--- src/rtl/game_controller_if.sv ---
// Datapath bus between the memory-game controller and its datapath.
// Carries the status flags the datapath reports and the command strobes
// the controller issues. The controller uses the master modport, the
// datapath the slave modport.
interface game_controller_if;
  // Datapath status
  logic end_fpga;
  logic end_user;
  logic end_time;
  logic win;
  logic match;

  // Controller commands
  logic r1;
  logic r2;
  logic e1;
  logic e2;
  logic e3;
  logic e4;
  logic sel;

  modport master (
    input  end_fpga, end_user, end_time, win, match,
    output r1, r2, e1, e2, e3, e4, sel
  );

  modport slave (
    output end_fpga, end_user, end_time, win, match,
    input  r1, r2, e1, e2, e3, e4, sel
  );
endinterface

--- src/rtl/game_controller.sv ---
// Memory-game control unit.
// Synchronises and edge-detects the active-low "enter" key, then sequences
// the setup, show, play, check, next-round and result phases, driving the
// datapath command strobes as a Moore decode of the state register.
// Optional key debounce is enabled by defining CTRL_DEBOUNCE_EN; without it
// the key pulse comes straight from the falling-edge detector and
// DEB_CYCLES has no effect.
module game_controller #(
  parameter int SYNC_STAGES = 2,
  parameter int DEB_CYCLES  = 1_000_000
) (
  input  logic                  clock_50,
  input  logic                  reset,
  input  logic                  enter_n,
  game_controller_if.master     bus,
  output logic [2:0]            state
);

  typedef enum logic [2:0] {
    INIT       = 3'd0,
    SETUP      = 3'd1,
    SEQUENCE   = 3'd2,
    PLAY       = 3'd3,
    CHECK      = 3'd4,
    NEXT_ROUND = 3'd5,
    RESULT     = 3'd6
  } state_t;

  state_t state_q, state_d;

  logic [SYNC_STAGES-1:0] sync_q;
  logic                   keySync;
  logic                   enterP_q;

  // Shift the raw key through the synchroniser; idle level is released (1)
  always_ff @(posedge clock_50 or posedge reset) begin
    if (reset) begin
      sync_q <= '1;
    end else begin
      sync_q <= {sync_q[SYNC_STAGES-2:0], enter_n};
    end
  end

  assign keySync = sync_q[SYNC_STAGES-1];

`ifdef CTRL_DEBOUNCE_EN
  localparam int DebW = $clog2(DEB_CYCLES + 1);

  logic [DebW-1:0] debCnt_q;
  logic            armed_q;

  // Count consecutive low samples; fire once per press and re-arm only
  // after the key has been seen released
  always_ff @(posedge clock_50 or posedge reset) begin
    if (reset) begin
      debCnt_q <= '0;
      armed_q  <= 1'b1;
      enterP_q <= 1'b0;
    end else begin
      enterP_q <= 1'b0;
      if (keySync) begin
        debCnt_q <= '0;
        armed_q  <= 1'b1;
      end else if (armed_q) begin
        if (debCnt_q == DebW'(DEB_CYCLES)) begin
          enterP_q <= 1'b1;
          armed_q  <= 1'b0;
          debCnt_q <= '0;
        end else begin
          debCnt_q <= debCnt_q + DebW'(1);
        end
      end
    end
  end
`else
  logic keyPrev_q;

  // Register a one-cycle pulse on each falling edge of the synchronised key
  always_ff @(posedge clock_50 or posedge reset) begin
    if (reset) begin
      keyPrev_q <= 1'b1;
      enterP_q  <= 1'b0;
    end else begin
      keyPrev_q <= keySync;
      enterP_q  <= keyPrev_q & ~keySync;
    end
  end
`endif

  // State register
  always_ff @(posedge clock_50 or posedge reset) begin
    if (reset) begin
      state_q <= INIT;
    end else begin
      state_q <= state_d;
    end
  end

  // Next-state logic; the key pulse only matters in SETUP and RESULT, and a
  // timeout in PLAY takes priority over the player finishing
  always_comb begin
    state_d = state_q;
    case (state_q)
      INIT:       state_d = SETUP;
      SETUP:      if (enterP_q) state_d = SEQUENCE;
      SEQUENCE:   if (bus.end_fpga) state_d = PLAY;
      PLAY: begin
        if (bus.end_time) begin
          state_d = RESULT;
        end else if (bus.end_user) begin
          state_d = CHECK;
        end
      end
      CHECK: begin
        if (!bus.match || bus.win) begin
          state_d = RESULT;
        end else begin
          state_d = NEXT_ROUND;
        end
      end
      NEXT_ROUND: state_d = SEQUENCE;
      RESULT:     if (enterP_q) state_d = INIT;
      default:    state_d = INIT;
    endcase
  end

  // Moore decode of the datapath commands; anything not named is low
  always_comb begin
    bus.r1  = 1'b0;
    bus.r2  = 1'b0;
    bus.e1  = 1'b0;
    bus.e2  = 1'b0;
    bus.e3  = 1'b0;
    bus.e4  = 1'b0;
    bus.sel = 1'b0;
    case (state_q)
      INIT: begin
        bus.r1  = 1'b1;
        bus.r2  = 1'b1;
        bus.sel = 1'b1;
      end
      SETUP: begin
        bus.e1  = 1'b1;
        bus.r2  = 1'b1;
        bus.sel = 1'b1;
      end
      SEQUENCE: begin
        bus.e3  = 1'b1;
        bus.r2  = 1'b1;
        bus.sel = 1'b1;
      end
      PLAY: begin
        bus.e2  = 1'b1;
        bus.sel = 1'b1;
      end
      CHECK: begin
        bus.sel = 1'b1;
      end
      NEXT_ROUND: begin
        bus.e4  = 1'b1;
        bus.r2  = 1'b1;
        bus.sel = 1'b1;
      end
      default: begin
        bus.sel = 1'b0;
      end
    endcase
  end

  assign state = state_q;

endmodule
--- src/flat_wrapper.sv ---
// flat-port wrapper written by rule: the top's interface ports become plain ports
module game_controller_flat 
#(
  parameter int SYNC_STAGES = 2,
  parameter int DEB_CYCLES  = 1_000_000
)
  (clock_50, reset, enter_n, state, bus_end_fpga, bus_end_user, bus_end_time, bus_win, bus_match, bus_r1, bus_r2, bus_e1, bus_e2, bus_e3, bus_e4, bus_sel);
  game_controller_if bus_i ();
  input  logic clock_50;
  input  logic reset;
  input  logic enter_n;
  output logic [2:0] state;
  input wire logic [$bits(bus_i.end_fpga)-1:0] bus_end_fpga;
  input wire logic [$bits(bus_i.end_user)-1:0] bus_end_user;
  input wire logic [$bits(bus_i.end_time)-1:0] bus_end_time;
  input wire logic [$bits(bus_i.win)-1:0] bus_win;
  input wire logic [$bits(bus_i.match)-1:0] bus_match;
  output wire logic [$bits(bus_i.r1)-1:0] bus_r1;
  output wire logic [$bits(bus_i.r2)-1:0] bus_r2;
  output wire logic [$bits(bus_i.e1)-1:0] bus_e1;
  output wire logic [$bits(bus_i.e2)-1:0] bus_e2;
  output wire logic [$bits(bus_i.e3)-1:0] bus_e3;
  output wire logic [$bits(bus_i.e4)-1:0] bus_e4;
  output wire logic [$bits(bus_i.sel)-1:0] bus_sel;
  assign bus_i.end_fpga = bus_end_fpga;
  assign bus_i.end_user = bus_end_user;
  assign bus_i.end_time = bus_end_time;
  assign bus_i.win = bus_win;
  assign bus_i.match = bus_match;
  assign bus_r1 = bus_i.r1;
  assign bus_r2 = bus_i.r2;
  assign bus_e1 = bus_i.e1;
  assign bus_e2 = bus_i.e2;
  assign bus_e3 = bus_i.e3;
  assign bus_e4 = bus_i.e4;
  assign bus_sel = bus_i.sel;
  game_controller #(.SYNC_STAGES(SYNC_STAGES), .DEB_CYCLES(DEB_CYCLES)) u_core (.clock_50(clock_50), .reset(reset), .enter_n(enter_n), .bus(bus_i), .state(state));
endmodule
--- config.mk ---
export PLATFORM = ihp-sg13g2
export DESIGN_NAME = game_controller_flat
export DESIGN_NICKNAME = d
export VERILOG_FILES = /design/src/rtl/game_controller_if.sv /design/src/rtl/game_controller.sv /design/src/flat_wrapper.sv
export SDC_FILE = /design/constraint.sdc
export NUM_CORES = 1
export LEC_CHECK = 0
export CELL_PAD_IN_SITES_DETAIL_PLACEMENT = 1
export CELL_PAD_IN_SITES_GLOBAL_PLACEMENT = 1
export CORE_AREA = 35 35 98 101
export DETAILED_ROUTE_END_ITERATION = 16
export DIE_AREA = 0 0 133 136
export DONT_BUFFER_PORTS = 1
export GPL_TIMING_DRIVEN = 0
export PLACE_DENSITY_LB_ADDON = 0.1
export SLEW_MARGIN = 20
export SYNTH_ARGS = -nofsm -noshare
export SYNTH_HDL_FRONTEND = slang
export SYNTH_SLANG_ARGS = --single-unit
--- constraint.sdc ---
create_clock -name clock_50 -period 0.9 [get_ports clock_50]
set_input_delay 0.045 -clock clock_50 [delete_from_list [all_inputs] [get_ports clock_50]]
set_output_delay 0.045 -clock clock_50 [all_outputs]
set_load 0.01 [all_outputs]
==> results of run 1 <==
[worst max-delay path by stage]
stage	from	end
final	u_core.state[2]	u_core.state[1]
after global routing	u_core.state[1]	bus_e2
after CTS	u_core.state[0]	u_core.state[1]
after detailed placement	u_core.state[0]	u_core.state[1]
after global placement	u_core.state[2]	u_core.state[1]
after floorplan	u_core.state[2]	u_core.state[1]
[synth_stat cells]
master,n,area (sq um)
a21oi_1,4,36.29
nor2b_1,2,18.14
a22oi_1,2,21.70
inv_4,1,10.89
inv_2,2,14.52
a21o_1,1,12.70
buf_16,1,45.36
o21ai_1,4,36.29
nor2_2,1,10.89
buf_8,1,23.59
or2_1,1,9.072
dfrbpq_1,7,342.9
nor2_1,2,14.52
nand2b_1,3,27.22
mux2_1,1,18.14
nand3_1,2,18.14
inv_1,3,16.33
nor3_2,1,16.33
nand2_1,3,21.77
and2_1,1,9.072
nor3_1,4,36.29
[metal layers]
layer   up-vias  global-route usage (%)  share of wire, %
Metal1      178                       -                 -
Metal2      151                   2.662                41
Metal3        0                   3.010                59
Metal4        0                       0                 0
Metal5        -                       0                 0
[flip-flops by register name, summed over array words and instances, names as in the netlist]
| name | flops |
|---|---|
| u_core.enterP_q | 1 |
| u_core.keyPrev_q | 1 |
| u_core.state | 3 |
| u_core.sync_q | 2 |
[kinds of logic after synthesis]
group | after synthesis | synth area share, %
simple gates | 20 | 23.87
compound gates | 11 | 14.07
buf+inv | 8 | 14.56
flops | 7 | 45.11
mux | 1 | 2.387
[layout make-up]
cell class / count / area [sq um]
Inverter: 6 / 43.55
Fill cell: 289 / 2930
Buffer: 2 / 68.95
Multi-Input combinational cell: 32 / 324.8
Clock buffer: 3 / 27.22
Sequential cell: 7 / 348.4
Timing Repair Buffer: 4 / 54.43
Clock inverter: 1 / 5.443
[worst max-delay path: cells and delay by family (launching register included)]
family,cells,cell delay [ps]
DFF,1,260
buffers and inverters,2,150
and+or+nand+nor,2,210
AOI/OAI and AO/OA,1,80
[what timing repair did]
item	4_1_cts	5_1_grt
hold buffers	1	0
pin swaps	2	1
endpoints found under the setup margin	8	6
hold endpoints to repair	1	0
resized for setup	9	3
[stage by stage]
| stage | total power [mW] | hold slack (ps) |
|---|---|---|
| floorplan | 1.046 | 95.84 |
| global placement | 1.174 | 97.73 |
| detailed placement | 1.204 | 98.48 |
| CTS | 1.400 | 71.10 |
| global route | 1.493 | 68.73 |
| finish | 1.388 | 74.83 |
[where the power goes]
part	internal [mW]	switching (mW)
Combinational	0.320	0.317
Sequential	0.528	0.0875
Clock	0.0690	0.0662
==> results.env, run 1 <==
YS_FF_LATCH=7
CTS-BUFFERS-INSERTED=3
OUTCOME='finished clean'
FIN_WORST_SKEW_PS=1.391
START_UTIL_PCT=19.99
NUM_IO_PINS=18
GRT_PASS1_VIAS=383
POWER-PER-CELL-AREA_nW_PER_UM2=1590
CLKSINKCOUNT=7
WL_METAL4_MICRONS=0
LAYOUT.NETS=64
DETAILEDPLACEMENTHPWL_MM=1.598
DRT-VIAS-PER-INSTANCE=5.982
TIMING_WORST_SLEW_PIN_VALUE_PS=243.7
GRT_PASS1_WL_MM=2.556
SETUP_VIOL=0
WIRELENGTH_METAL2_MICRONS=750
BUFFER_LEVELS_ON_THE_LONGEST_CLOCK_PATH=2
DIEHEIGHT_MICRONS=136
SEQUENTIAL_ELEMENT_SHARE_OF_THE_SYNTHESIZED_AREA_PCT=45.11
LAYOUT-AREA-OVERHEAD-VS-SYNTH_PCT=14.80
DRCVIOLATIONCOUNT=0
PLACEDCELLCOUNT=50
DETAILEDPLACE.WORSTSLACK_PS=-107.0
TIMING.FINAL.CRIT_SHARE_PCT=92.05
SYN_AREA_PER_CELL_SQ_UM=16.18
FIN_CELLS=55
YS.WARNINGS.COUNT=1
ANTENNA_FOUND_INITIAL=0
ANTENNA_LEFT=0
PATH_CLASS='register to register'
WL_PER_CELL_MICRONS=33.53
CP.ARRIVAL_PS=850
MAXSLEWVIOLCOUNT=0
HOLD_PATH_END='u_core.state[2]'
SETUP.WORST_PATH.START_CLASS='register'
WORST-PATH-MAX-FANOUT=8
DRTPASS1ITERATIONS=2
MAPPEDNETLISTNETS=55
TIMING.FINAL.WS_SETUP_PS=71.55
DETAILED_PLACE.AREA_SQ_UM=782.0
R2R.WORST_PATH.CELLS=5
CLOCK_TREE_ROOT='buf_2'
ROW_COUNT=16
ROUTE.METAL3.WL_MM=1.093
POSTCTSSETUPREPAIRBUFS=0
DESIGN.DIE.AREA_SQ_UM=18090
SLOWEST_CELL_DELAY_ON_CRITICAL_PATH_PS=260
GLOBALROUTE.TOTALOVERFLOW=0
WHS_PATH_DEPTH=2
FIN_AREA_SQ_UM=872.7
DIODES=0
DIE_W_MICRONS=133
CELLS_AFTER_SYNTH=47
CTS_HTREE_LEVELS=1
SLOWEST_STAGE='dfrbpq_2'
GLOBAL_ROUTE.USAGE.TOTAL_PCT=1.433
WORSTPATHCELLLIST='inv_4, buf_2, nor3_1, nor3_2, a22oi_1'
VIAS=329
FINAL.SETUP.TNS_PS=0
NUMBER_OF_MAX_CAPACITANCE_VIOLATIONS_REPORTED=0
GP_ROUTABILITY_CONGESTION=0.4940
FIRST_ITER_VIOLATIONS=9
LAYOUT-DRIVE-GT1-SHARE_PCT=36.36
WORST_SKEW_PAIR.LATE_LATENCY_PS=140
CLOCK.FMAX_MHz=1207
IRDROPWORSTVDD_uV=3760
TOTAL_LEAKAGE_POWER_nW=183.1
FINAL_PERIOD_MINUS_WORST_SETUP_SLACK_PS=828.4
HOLD_VIO_CNT_FINAL=0
WORSTHOLDPATHTYPE='primary input to register'
CRITPATHCAPTURETYPE='register'
CLKSLEWWORSTSETUPHOLDPATHS_PS=40
WIRELENGTH_MM=1.844
FF2FF_SETUP_SLACK_PS=70
R2R_START='u_core.state[2]'
PIN_COUNT_OF_THE_BIGGEST_NET_ENTERING_GLOBAL_ROUTING=9
NUMBER_OF_MAX_FANOUT_VIOLATIONS_IN_THE_FINAL_REPORT=0
SYN-CELL-AREA_SQ_UM=760.2
YOSYSUNIQUECELLTYPES=21
WORSTPATHREQUIRED_PS=920
TRITONCTS='done'
R2R_END='u_core.state[1]'
TAP_CELLS=0
MOST_USED_CELLS_IN_THE_LAYOUT_EXCLUDING_FILL_AND_TAP_CELLS='a21oi_1, o21ai_1, buf_2, dfrbpq_1'
SETUP_REPAIR_AFTER_GLOBAL_ROUTING_MISSED_ITS_MARGIN='no'
SLEW_HEADROOM_PCT=90.28
HOLD_PATH.STARTPOINT='bus_end_user'
PORT_BUFFERS=0
POST-ROUTE-UTIL_PCT=22.95
FP.COREAREA_SQ_UM=3803
No activity file was read; power rests on OpenSTA's default activity.
==> run 2: changes to the inputs <==
--- a/config.mk
+++ b/config.mk
@@ -8,6 +8,7 @@
 export CELL_PAD_IN_SITES_DETAIL_PLACEMENT = 1
 export CELL_PAD_IN_SITES_GLOBAL_PLACEMENT = 1
 export CORE_AREA = 35 35 98 101
+export CTS_BUF_LIST = sg13g2_buf_4 sg13g2_buf_8
 export DETAILED_ROUTE_END_ITERATION = 16
 export DIE_AREA = 0 0 133 136
 export DONT_BUFFER_PORTS = 1
==> run 2 against run 1 <==
Die area did not move. Core utilization rose by 0.43 points. Final area increased by 1.9%. Clock skew fell by 1.0 ps. Cell count stayed put. Via count grew 0.61%. Register-to-register slack about the same. Worst setup slack improved by 0.60 ps. Flip-flop and latch count unchanged. Clock-buffer cell count stayed put. Non-clock buffer count is the same. Fmax hardly changed. Highest routed layer unchanged.
==> results.env, run 2 (synthesized netlist as in run 1, its figures left out) <==
WL_PER_CELL_MICRONS=33.45  # -0.22%
LAYOUT.NETS=64  # unchanged
WORSTPATHREQUIRED_PS=850  # -70 ps
OUTCOME='finished clean'
CP-STARTPOINT='u_core.state[0]'
FIN_CELLS=55  # unchanged
DRTPASS1ITERATIONS=2  # unchanged
START_UTIL_PCT=19.99  # unchanged
HOLD_PATH.STARTPOINT='bus_end_user'
CRITPATHCAPTURETYPE='output pin'
SLOWEST_STAGE='dfrbpq_2'
WORST_SKEW_PAIR.LATE_LATENCY_PS=160  # +20 ps
SLEW_HEADROOM_PCT=90.28  # unchanged
PIN_COUNT_OF_THE_BIGGEST_NET_ENTERING_GLOBAL_ROUTING=9  # unchanged
HOLD_VIO_CNT_FINAL=0  # unchanged
TOTAL_LEAKAGE_POWER_nW=182.4  # -0.39%
CP.ARRIVAL_PS=780  # -70 ps
ROW_COUNT=16  # unchanged
WORSTHOLDPATHTYPE='primary input to register'
POWER-PER-CELL-AREA_nW_PER_UM2=1629  # +2.4%
DESIGN.DIE.AREA_SQ_UM=18090  # unchanged
PORT_BUFFERS=0  # unchanged
SETUP_REPAIR_AFTER_GLOBAL_ROUTING_MISSED_ITS_MARGIN='no'
FP.COREAREA_SQ_UM=3803  # unchanged
TIMING.CRITICAL_PATH.BUF_INV=3  # +1
TIMING.FINAL.CRIT_SHARE_PCT=91.98  # about the same
TRITONCTS='done'
POSTCTSSETUPREPAIRBUFS=0  # unchanged
FLIP_FLOP_COUNT_OF_THE_LARGEST_REGISTER_AFTER_LAYOUT=3  # unchanged
MULTI_INPUT_LOGIC_AREA_SQ_UM=324.8  # unchanged
DRT-VIAS-PER-INSTANCE=6.018  # +0.61%
TIMING_WORST_SLEW_PIN_VALUE_PS=243.7  # unchanged
NUM_IO_PINS=18  # unchanged
GLOBALROUTE.TOTALOVERFLOW=0  # unchanged
PLACEDCELLCOUNT=50  # unchanged
NUMBER_OF_MAX_CAPACITANCE_VIOLATIONS_REPORTED=0  # unchanged
PATH_CLASS='register to output pin'
FINALPOWER_mW=1.448  # +4.3%
DETAILEDPLACE.WORSTSLACK_PS=-107.0  # unchanged
CLOCK.FMAX_MHz=1208  # about the same
SETUP.WORST_PATH.START_CLASS='register'
CLKSINKCOUNT=7  # unchanged
DIE_W_MICRONS=133  # unchanged
MOST_USED_CELLS_IN_THE_LAYOUT_EXCLUDING_FILL_AND_TAP_CELLS='buf_4, a21oi_1, o21ai_1, dfrbpq_1'
LAYOUT_COMMONEST_CELL='buf_4'
R2R_START='u_core.state[2]'
DIODES=0  # unchanged
GRT_PASS1_WL_MM=2.541  # -0.59%
SETUP_VIOL=0  # unchanged
LAYOUT-DRIVE-GT1-SHARE_PCT=36.36  # unchanged
DETAILEDPLACEMENTHPWL_MM=1.598  # unchanged
WORSTPATHCELLLIST='buf_16, buf_4, nand3_1, inv_2'
CTS-BUFFERS-INSERTED=3  # unchanged
TIMING.FINAL.WS_SETUP_PS=72.16  # +0.6048 ps
GLOBAL_ROUTE.USAGE.TOTAL_PCT=1.428  # -0.0055 points
IRDROPWORSTVDD_uV=4505  # +20%
MAXSLEWVIOLCOUNT=0  # unchanged
FIRST_ITER_VIOLATIONS=5  # -4
AREA.SEQUENTIAL_SQ_UM=348.4  # unchanged
POST-ROUTE-UTIL_PCT=23.38  # +0.43 points
VIAS=331  # +0.61%
GP_ROUTABILITY_CONGESTION=0.4940  # unchanged
TIMING.CRITICAL_PATH.MAX_DELAY_FAMILY='buffers and inverters'
FILL_CELLS=289  # unchanged
CTS_HTREE_LEVELS=1  # unchanged
FINAL_PERIOD_MINUS_WORST_SETUP_SLACK_PS=827.8  # -0.6048 ps
BUFFER_LEVELS_ON_THE_LONGEST_CLOCK_PATH=2  # unchanged
TAP_CELLS=0  # unchanged
WIRELENGTH_MM=1.840  # -0.22%
NUMBER_OF_MAX_FANOUT_VIOLATIONS_IN_THE_FINAL_REPORT=0  # unchanged
ANTENNA_FOUND_INITIAL=0  # unchanged
LAYOUT-AREA-OVERHEAD-VS-SYNTH_PCT=16.95
CLKSLEWWORSTSETUPHOLDPATHS_PS=30  # about the same
ANTENNA_LEFT=0  # unchanged
SLOWEST_CELL_DELAY_ON_CRITICAL_PATH_PS=220  # -40 ps
FIN_WORST_SKEW_PS=0.3466  # -1.045 ps
GRT_PASS1_VIAS=382  # -0.26%
WORST-PATH-MAX-FANOUT=8  # unchanged
DIEHEIGHT_MICRONS=136  # unchanged
CLOCK_TREE_ROOT='buf_4'
DRCVIOLATIONCOUNT=0  # unchanged
-- run 2: changes by cell type in the layout (fill, tap and decap cells not counted) --
cell   change
buf_4      +3
buf_2      -3
-- run 2: worst register-to-register path: stages, from the launching register on --
cell and delay (ps):
dfrbpq_2 260, inv_4 40, buf_2 110, nor3_1 140, nor3_2 70, a22oi_1 80
-- run 2: metal layers --
metal | GRT usage (%) | wire (microns) | vias up
Metal1 | - | - | 178
Metal2 | 2.637 | 742 | 153
Metal3 | 3.010 | 1098 | 0
Metal4 | 0 | 0 | 0
Metal5 | 0 | 0 | -
-- run 2: area by class of cell --
cell class	instances	share of cell area, %
flip-flops and latches	7	39.18
multi-input cells	32	36.53
plain buffers	2	7.755
repair buffers	4	6.122
clock buffers	3	4.898
inverters	6	4.898
clock inverters	1	0.6122
-- run 2: repair_timing --
action                                 4_1_cts  5_1_grt
resized for setup                            9        3
hold buffers                                 1        0
pin swaps                                    2        1
endpoints found under the hold margin        1        0
gates cloned                                 0        0
setup endpoints to repair                    9        3
-- run 2: path summary, 6_finish.rpt --
kind                                    end  slack (ps)  cells past startpoint
max                                  bus_e2          70                      4
min                         u_core.state[2]          60                      2
max reg2reg                 u_core.state[1]          70                      5
min reg2reg                u_core.sync_q[1]         200                      0
max in group asynchronous   u_core.state[0]         700                      1
min in group asynchronous  u_core.sync_q[0]         170                      1
-- run 2: report_power, final --
| group | total (mW) | switching [mW] | internal, mW |
|---|---|---|---|
| Clock | 0.194 | 0.0693 | 0.125 |
| Sequential | 0.617 | 0.0875 | 0.529 |
| Combinational | 0.637 | 0.317 | 0.320 |
| Total | 1.45 | 0.474 | 0.974 |
-- run 2: per-stage QoR --
stage          cell area, sq um  setup TNS [ps]  hold slack [ps]
3_3_place_gp              760.2               0            97.73
6_report                  889.1               0            61.40
4_1_cts                   876.4               0            60.22
3_5_place_dp              782.0          -125.0            98.48
2_1_floorplan             760.2               0            95.84
5_1_grt                   889.1               0            64.93
==> run 3: changes to the inputs <==
--- a/config.mk
+++ b/config.mk
@@ -5,6 +5,7 @@
 export SDC_FILE = /design/constraint.sdc
 export NUM_CORES = 1
 export LEC_CHECK = 0
+export ABC_AREA = 1
 export CELL_PAD_IN_SITES_DETAIL_PLACEMENT = 1
 export CELL_PAD_IN_SITES_GLOBAL_PLACEMENT = 1
 export CORE_AREA = 35 35 98 101
==> run 3 against run 2 <==
Largest cell class is now multi-input combinational cells. The flow now finishes with violations (negative setup slack). Synthesized cell count rose by 32%. First-iteration DRC count rose by 120%. Wire length rose by 13%. Sequential power barely moved. Combinational power rose by 15%. Final area rose by 10%. Fmax fell by 9.4%. Flip-flop and latch count did not move. Critical path depth rose by 5. Power rose by 6.7%. Largest power group unchanged. Core utilization rose by 2.4 points.
==> results.env, run 3 <==
TIMING.FINAL.CRIT_SHARE_PCT=101.5  # +9.5 points
YOSYSUNIQUECELLTYPES=14  # -33%
TIMING_WORST_SLEW_PIN_VALUE_PS=182.3  # -61.49 ps
GRT_PASS1_WL_MM=3.146  # +24%
CRITPATHCAPTURETYPE='register'
INTERNAL_POWER_mW=0.9825  # +0.87%
LAYOUT_COMMONEST_CELL='inv_1'
PIN_COUNT_OF_THE_BIGGEST_NET_ENTERING_GLOBAL_ROUTING=10  # +1
TOTAL_LEAKAGE_POWER_nW=174.1  # -4.5%
CLOCK_TREE_ROOT='buf_4'
WORST_SKEW_PAIR.LATE_LATENCY_PS=160  # about the same
NUM_IO_PINS=18  # unchanged
CTS_HTREE_LEVELS=1  # unchanged
SYNTH.TOP_CELLS.BY_AREA='dfrbpq_1, nand2_1, nand3_1'
SETUP.WORST_PATH.START_CLASS='register'
POWER_SWITCHING_mW=0.5622  # +19%
YS_FF_LATCH=7  # unchanged
FIN_WORST_HOLD_SLACK_PS=117.0  # +55.63 ps
FINAL_PERIOD_MINUS_WORST_SETUP_SLACK_PS=913.7  # +85.85 ps
LAYOUT-AREA-OVERHEAD-VS-SYNTH_PCT=25.29
NUMBER_OF_MAX_CAPACITANCE_VIOLATIONS_REPORTED=0  # unchanged
GRT_PASS1_VIAS=454  # +19%
VIOLATED_CHECKS='negative setup slack'
IRDROPWORSTVDD_uV=3992  # -11%
DRTPASS1ITERATIONS=2  # unchanged
DRT-VIAS-PER-INSTANCE=5.108  # -15%
LAYOUT.NETS=83  # +30%
FIN_AREA_SQ_UM=979.8  # +10%
FLIP_FLOP_COUNT_OF_THE_LARGEST_REGISTER_AFTER_LAYOUT=3  # unchanged
MOST_USED_DFF_POST_SYNTH='dfrbpq_1'
DETAILEDPLACEMENTHPWL_MM=1.692  # +5.9%
ANTENNA_LEFT=0  # unchanged
LAYOUT-DRIVE-GT1-SHARE_PCT=33.78  # -2.6 points
CTS-BUFFERS-INSERTED=3  # unchanged
WL_PER_CELL_MICRONS=27.99  # -16%
GP_ROUTABILITY_CONGESTION=0.4797  # -2.9%
MAXSLEWVIOLCOUNT=0  # unchanged
DIE_W_MICRONS=133  # unchanged
SYNTH_TOP_AREA_SHARE_PCT=43.85  # -1.3 points
CLKSLEWWORSTSETUPHOLDPATHS_PS=30  # about the same
FIN_WORST_SKEW_PS=1.412  # +1.065 ps
FP.COREAREA_SQ_UM=3803  # unchanged
WIRELENGTH_MM=2.071  # +13%
POWER.COMBINATIONAL.FRACTION_PCT=47.3  # +3.3 points
TIMING.FINAL.WS_SETUP_PS=-13.69  # -85.85 ps
ROW_COUNT=16  # unchanged
ANTENNA_FOUND_INITIAL=0  # unchanged
SLEW_HEADROOM_PCT=92.73  # +2.5 points
GLOBALROUTE.TOTALOVERFLOW=0  # unchanged
SYN-CELL-AREA_SQ_UM=782.0  # +2.9%
CP.ARRIVAL_PS=960  # +180 ps
SETUP_REPAIR_AFTER_GLOBAL_ROUTING_MISSED_ITS_MARGIN='yes'
MAPPEDNETLISTNETS=70  # +27%
CLOCK.FMAX_MHz=1094  # -9.4%
MOST_USED_CELLS_IN_THE_LAYOUT_EXCLUDING_FILL_AND_TAP_CELLS='inv_1, nand2_1, nand3_1'
TAP_CELLS=0  # unchanged
DETAILED_PLACE.AREA_SQ_UM=789.3  # +0.93%
DIEHEIGHT_MICRONS=136  # unchanged
SETUP_VIOL=3  # +3
DIODES=0  # unchanged
CLKSINKCOUNT=7  # unchanged
FILL_CELLS=299  # +3.5%
CELLS_AFTER_SYNTH=62  # +32%
POWER-PER-CELL-AREA_nW_PER_UM2=1577  # -3.2%
DESIGN.DIE.AREA_SQ_UM=18090  # unchanged
P_SEQ_SHARE_PCT=39.9  # -2.7 points
NUMBER_OF_MAX_FANOUT_VIOLATIONS_IN_THE_FINAL_REPORT=0  # unchanged
START_UTIL_PCT=20.56  # +0.57 points
POWER.SWITCHING_FRACTION_PCT=36.39  # +3.7 points
WORSTHOLDPATHTYPE='primary input to register'
SYN_AREA_PER_CELL_SQ_UM=12.61  # -22%
PORT_BUFFERS=0  # unchanged
SEQUENTIAL_ELEMENT_SHARE_OF_THE_SYNTHESIZED_AREA_PCT=43.85  # -1.3 points
OUTCOME='finished with violations'
TRITONCTS='done'
PATH_CLASS='register to register'
DRCVIOLATIONCOUNT=0  # unchanged
NETLIST_TOP_CELLS_COUNT='nand2_1, inv_1, nand3_1, nor2_1, dfrbpq_1'
HOLD_VIO_CNT_FINAL=0  # unchanged
WORST-PATH-MAX-FANOUT=8  # unchanged
FIRST_ITER_VIOLATIONS=11  # +6
POST-SYNTH-TOP-COUNT-CELL='nand2_1'
GLOBAL_ROUTE.USAGE.TOTAL_PCT=1.671  # +0.24 points
BUFFER_LEVELS_ON_THE_LONGEST_CLOCK_PATH=2  # unchanged
VIAS=378  # +14%
CLOCK_POWER_SHARE_PCT=12.7  # -0.7 points
YOSYSTOPAREACELL='dfrbpq_1'
WORSTPATHREQUIRED_PS=950  # +100 ps
YS.WARNINGS.COUNT=1  # unchanged
## run 3: changes by cell type in the layout (fill, tap and decap cells not counted), sizes merged, moves of 3 or more
| cell | previous run | this run |
|---|---|---|
| nor3 | 5 | 0 |
| inv | 7 | 14 |
| nand3 | 2 | 8 |
| nand2 | 3 | 16 |
| buf | 8 | 11 |
| nand2b | 3 | 0 |
| nor2 | 3 | 10 |
## run 3: power groups by stage
stage / Clock, mW / Combinational (mW) / Sequential (mW)
3_5_place_dp: 0 / 0.542 / 0.622
2_1_floorplan: 0 / 0.415 / 0.584
6_report: 0.197 / 0.731 / 0.617
5_1_grt: 0.222 / 0.833 / 0.635
3_3_place_gp: 0 / 0.546 / 0.623
4_1_cts: 0.206 / 0.668 / 0.631
## run 3: critical path, stage by stage, from the launching register on
cell and delay (ps):
dfrbpq_2 220, buf_8 90, buf_16 70, nand3_1 80, buf_2 100, nor2b_2 50
nor2_2 50, nand2_2 60, nand2_2 50, nand2_2 30
## run 3: cells by family (layout without fill, tap and decap cells)
family	count (synthesis)	count (layout)	synth area share (%)
simple gates	37	37	39.21
buf+inv	14	26	12.30
flops	7	7	43.85
compound gates	4	4	4.640
## run 3: repair_timing
action / 4_1_cts / 5_1_grt
setup buffers: 3 / 3
endpoints found under the setup margin: 8 / 5
hold buffers: 1 / 0
hold endpoints to repair: 1 / 0
gates resized for setup: 8 / 10
pin swaps: 2 / 5
## run 3: routing by layer
layer | vias up | wire length (microns) | GRT usage [%]
Metal1 | 216 | - | -
Metal2 | 162 | 1135 | 4.082
Metal3 | 0 | 936 | 2.756
Metal4 | 0 | 0 | 0
Metal5 | - | 0 | 0
## run 3: per-stage QoR
| step | worst slack, ps | power (mW) | utilization, % | setup TNS [ps] | std cells |
|---|---|---|---|---|---|
| CTS | -44.41 | 1.506 | 24.33 | -129.2 | 71 |
| global route | -91.15 | 1.691 | 25.76 | -288.1 | 74 |
| finish | -13.69 | 1.545 | 25.76 | -34.71 | 74 |
| detailed placement | -288.1 | 1.165 | 20.75 | -685.9 | 63 |
| global placement | -212.0 | 1.168 | 20.56 | -439.9 | 62 |
| floorplan | 77.18 | 0.9994 | - | 0 | 62 |
## run 3: layout make-up
class	instances	area [sq um]	area share, %
plain buffers	1	23.59	2.407
clock buffers	3	43.55	4.444
clock inverters	1	5.443	0.5556
inverters	13	79.83	8.148
multi-input cells	41	368.3	37.59
flip-flops and latches	7	348.4	35.56
repair buffers	8	110.7	11.30
## run 3: final timing paths
| kind | startpoint | endpoint | slack [ps] | cells past startpoint |
|---|---|---|---|---|
| worst max-delay path | u_core.state[1] | u_core.state[1] | -10 | 9 |
| worst min-delay path | bus_match | u_core.state[0] | 120 | 4 |
| worst max register to register | u_core.state[1] | u_core.state[1] | -10 | 9 |
| worst min register to register | u_core.sync_q[0] | u_core.sync_q[1] | 200 | 0 |
| max in group asynchronous | reset | u_core.enterP_q | 710 | 1 |
| min in group asynchronous | reset | u_core.state[2] | 160 | 1 |
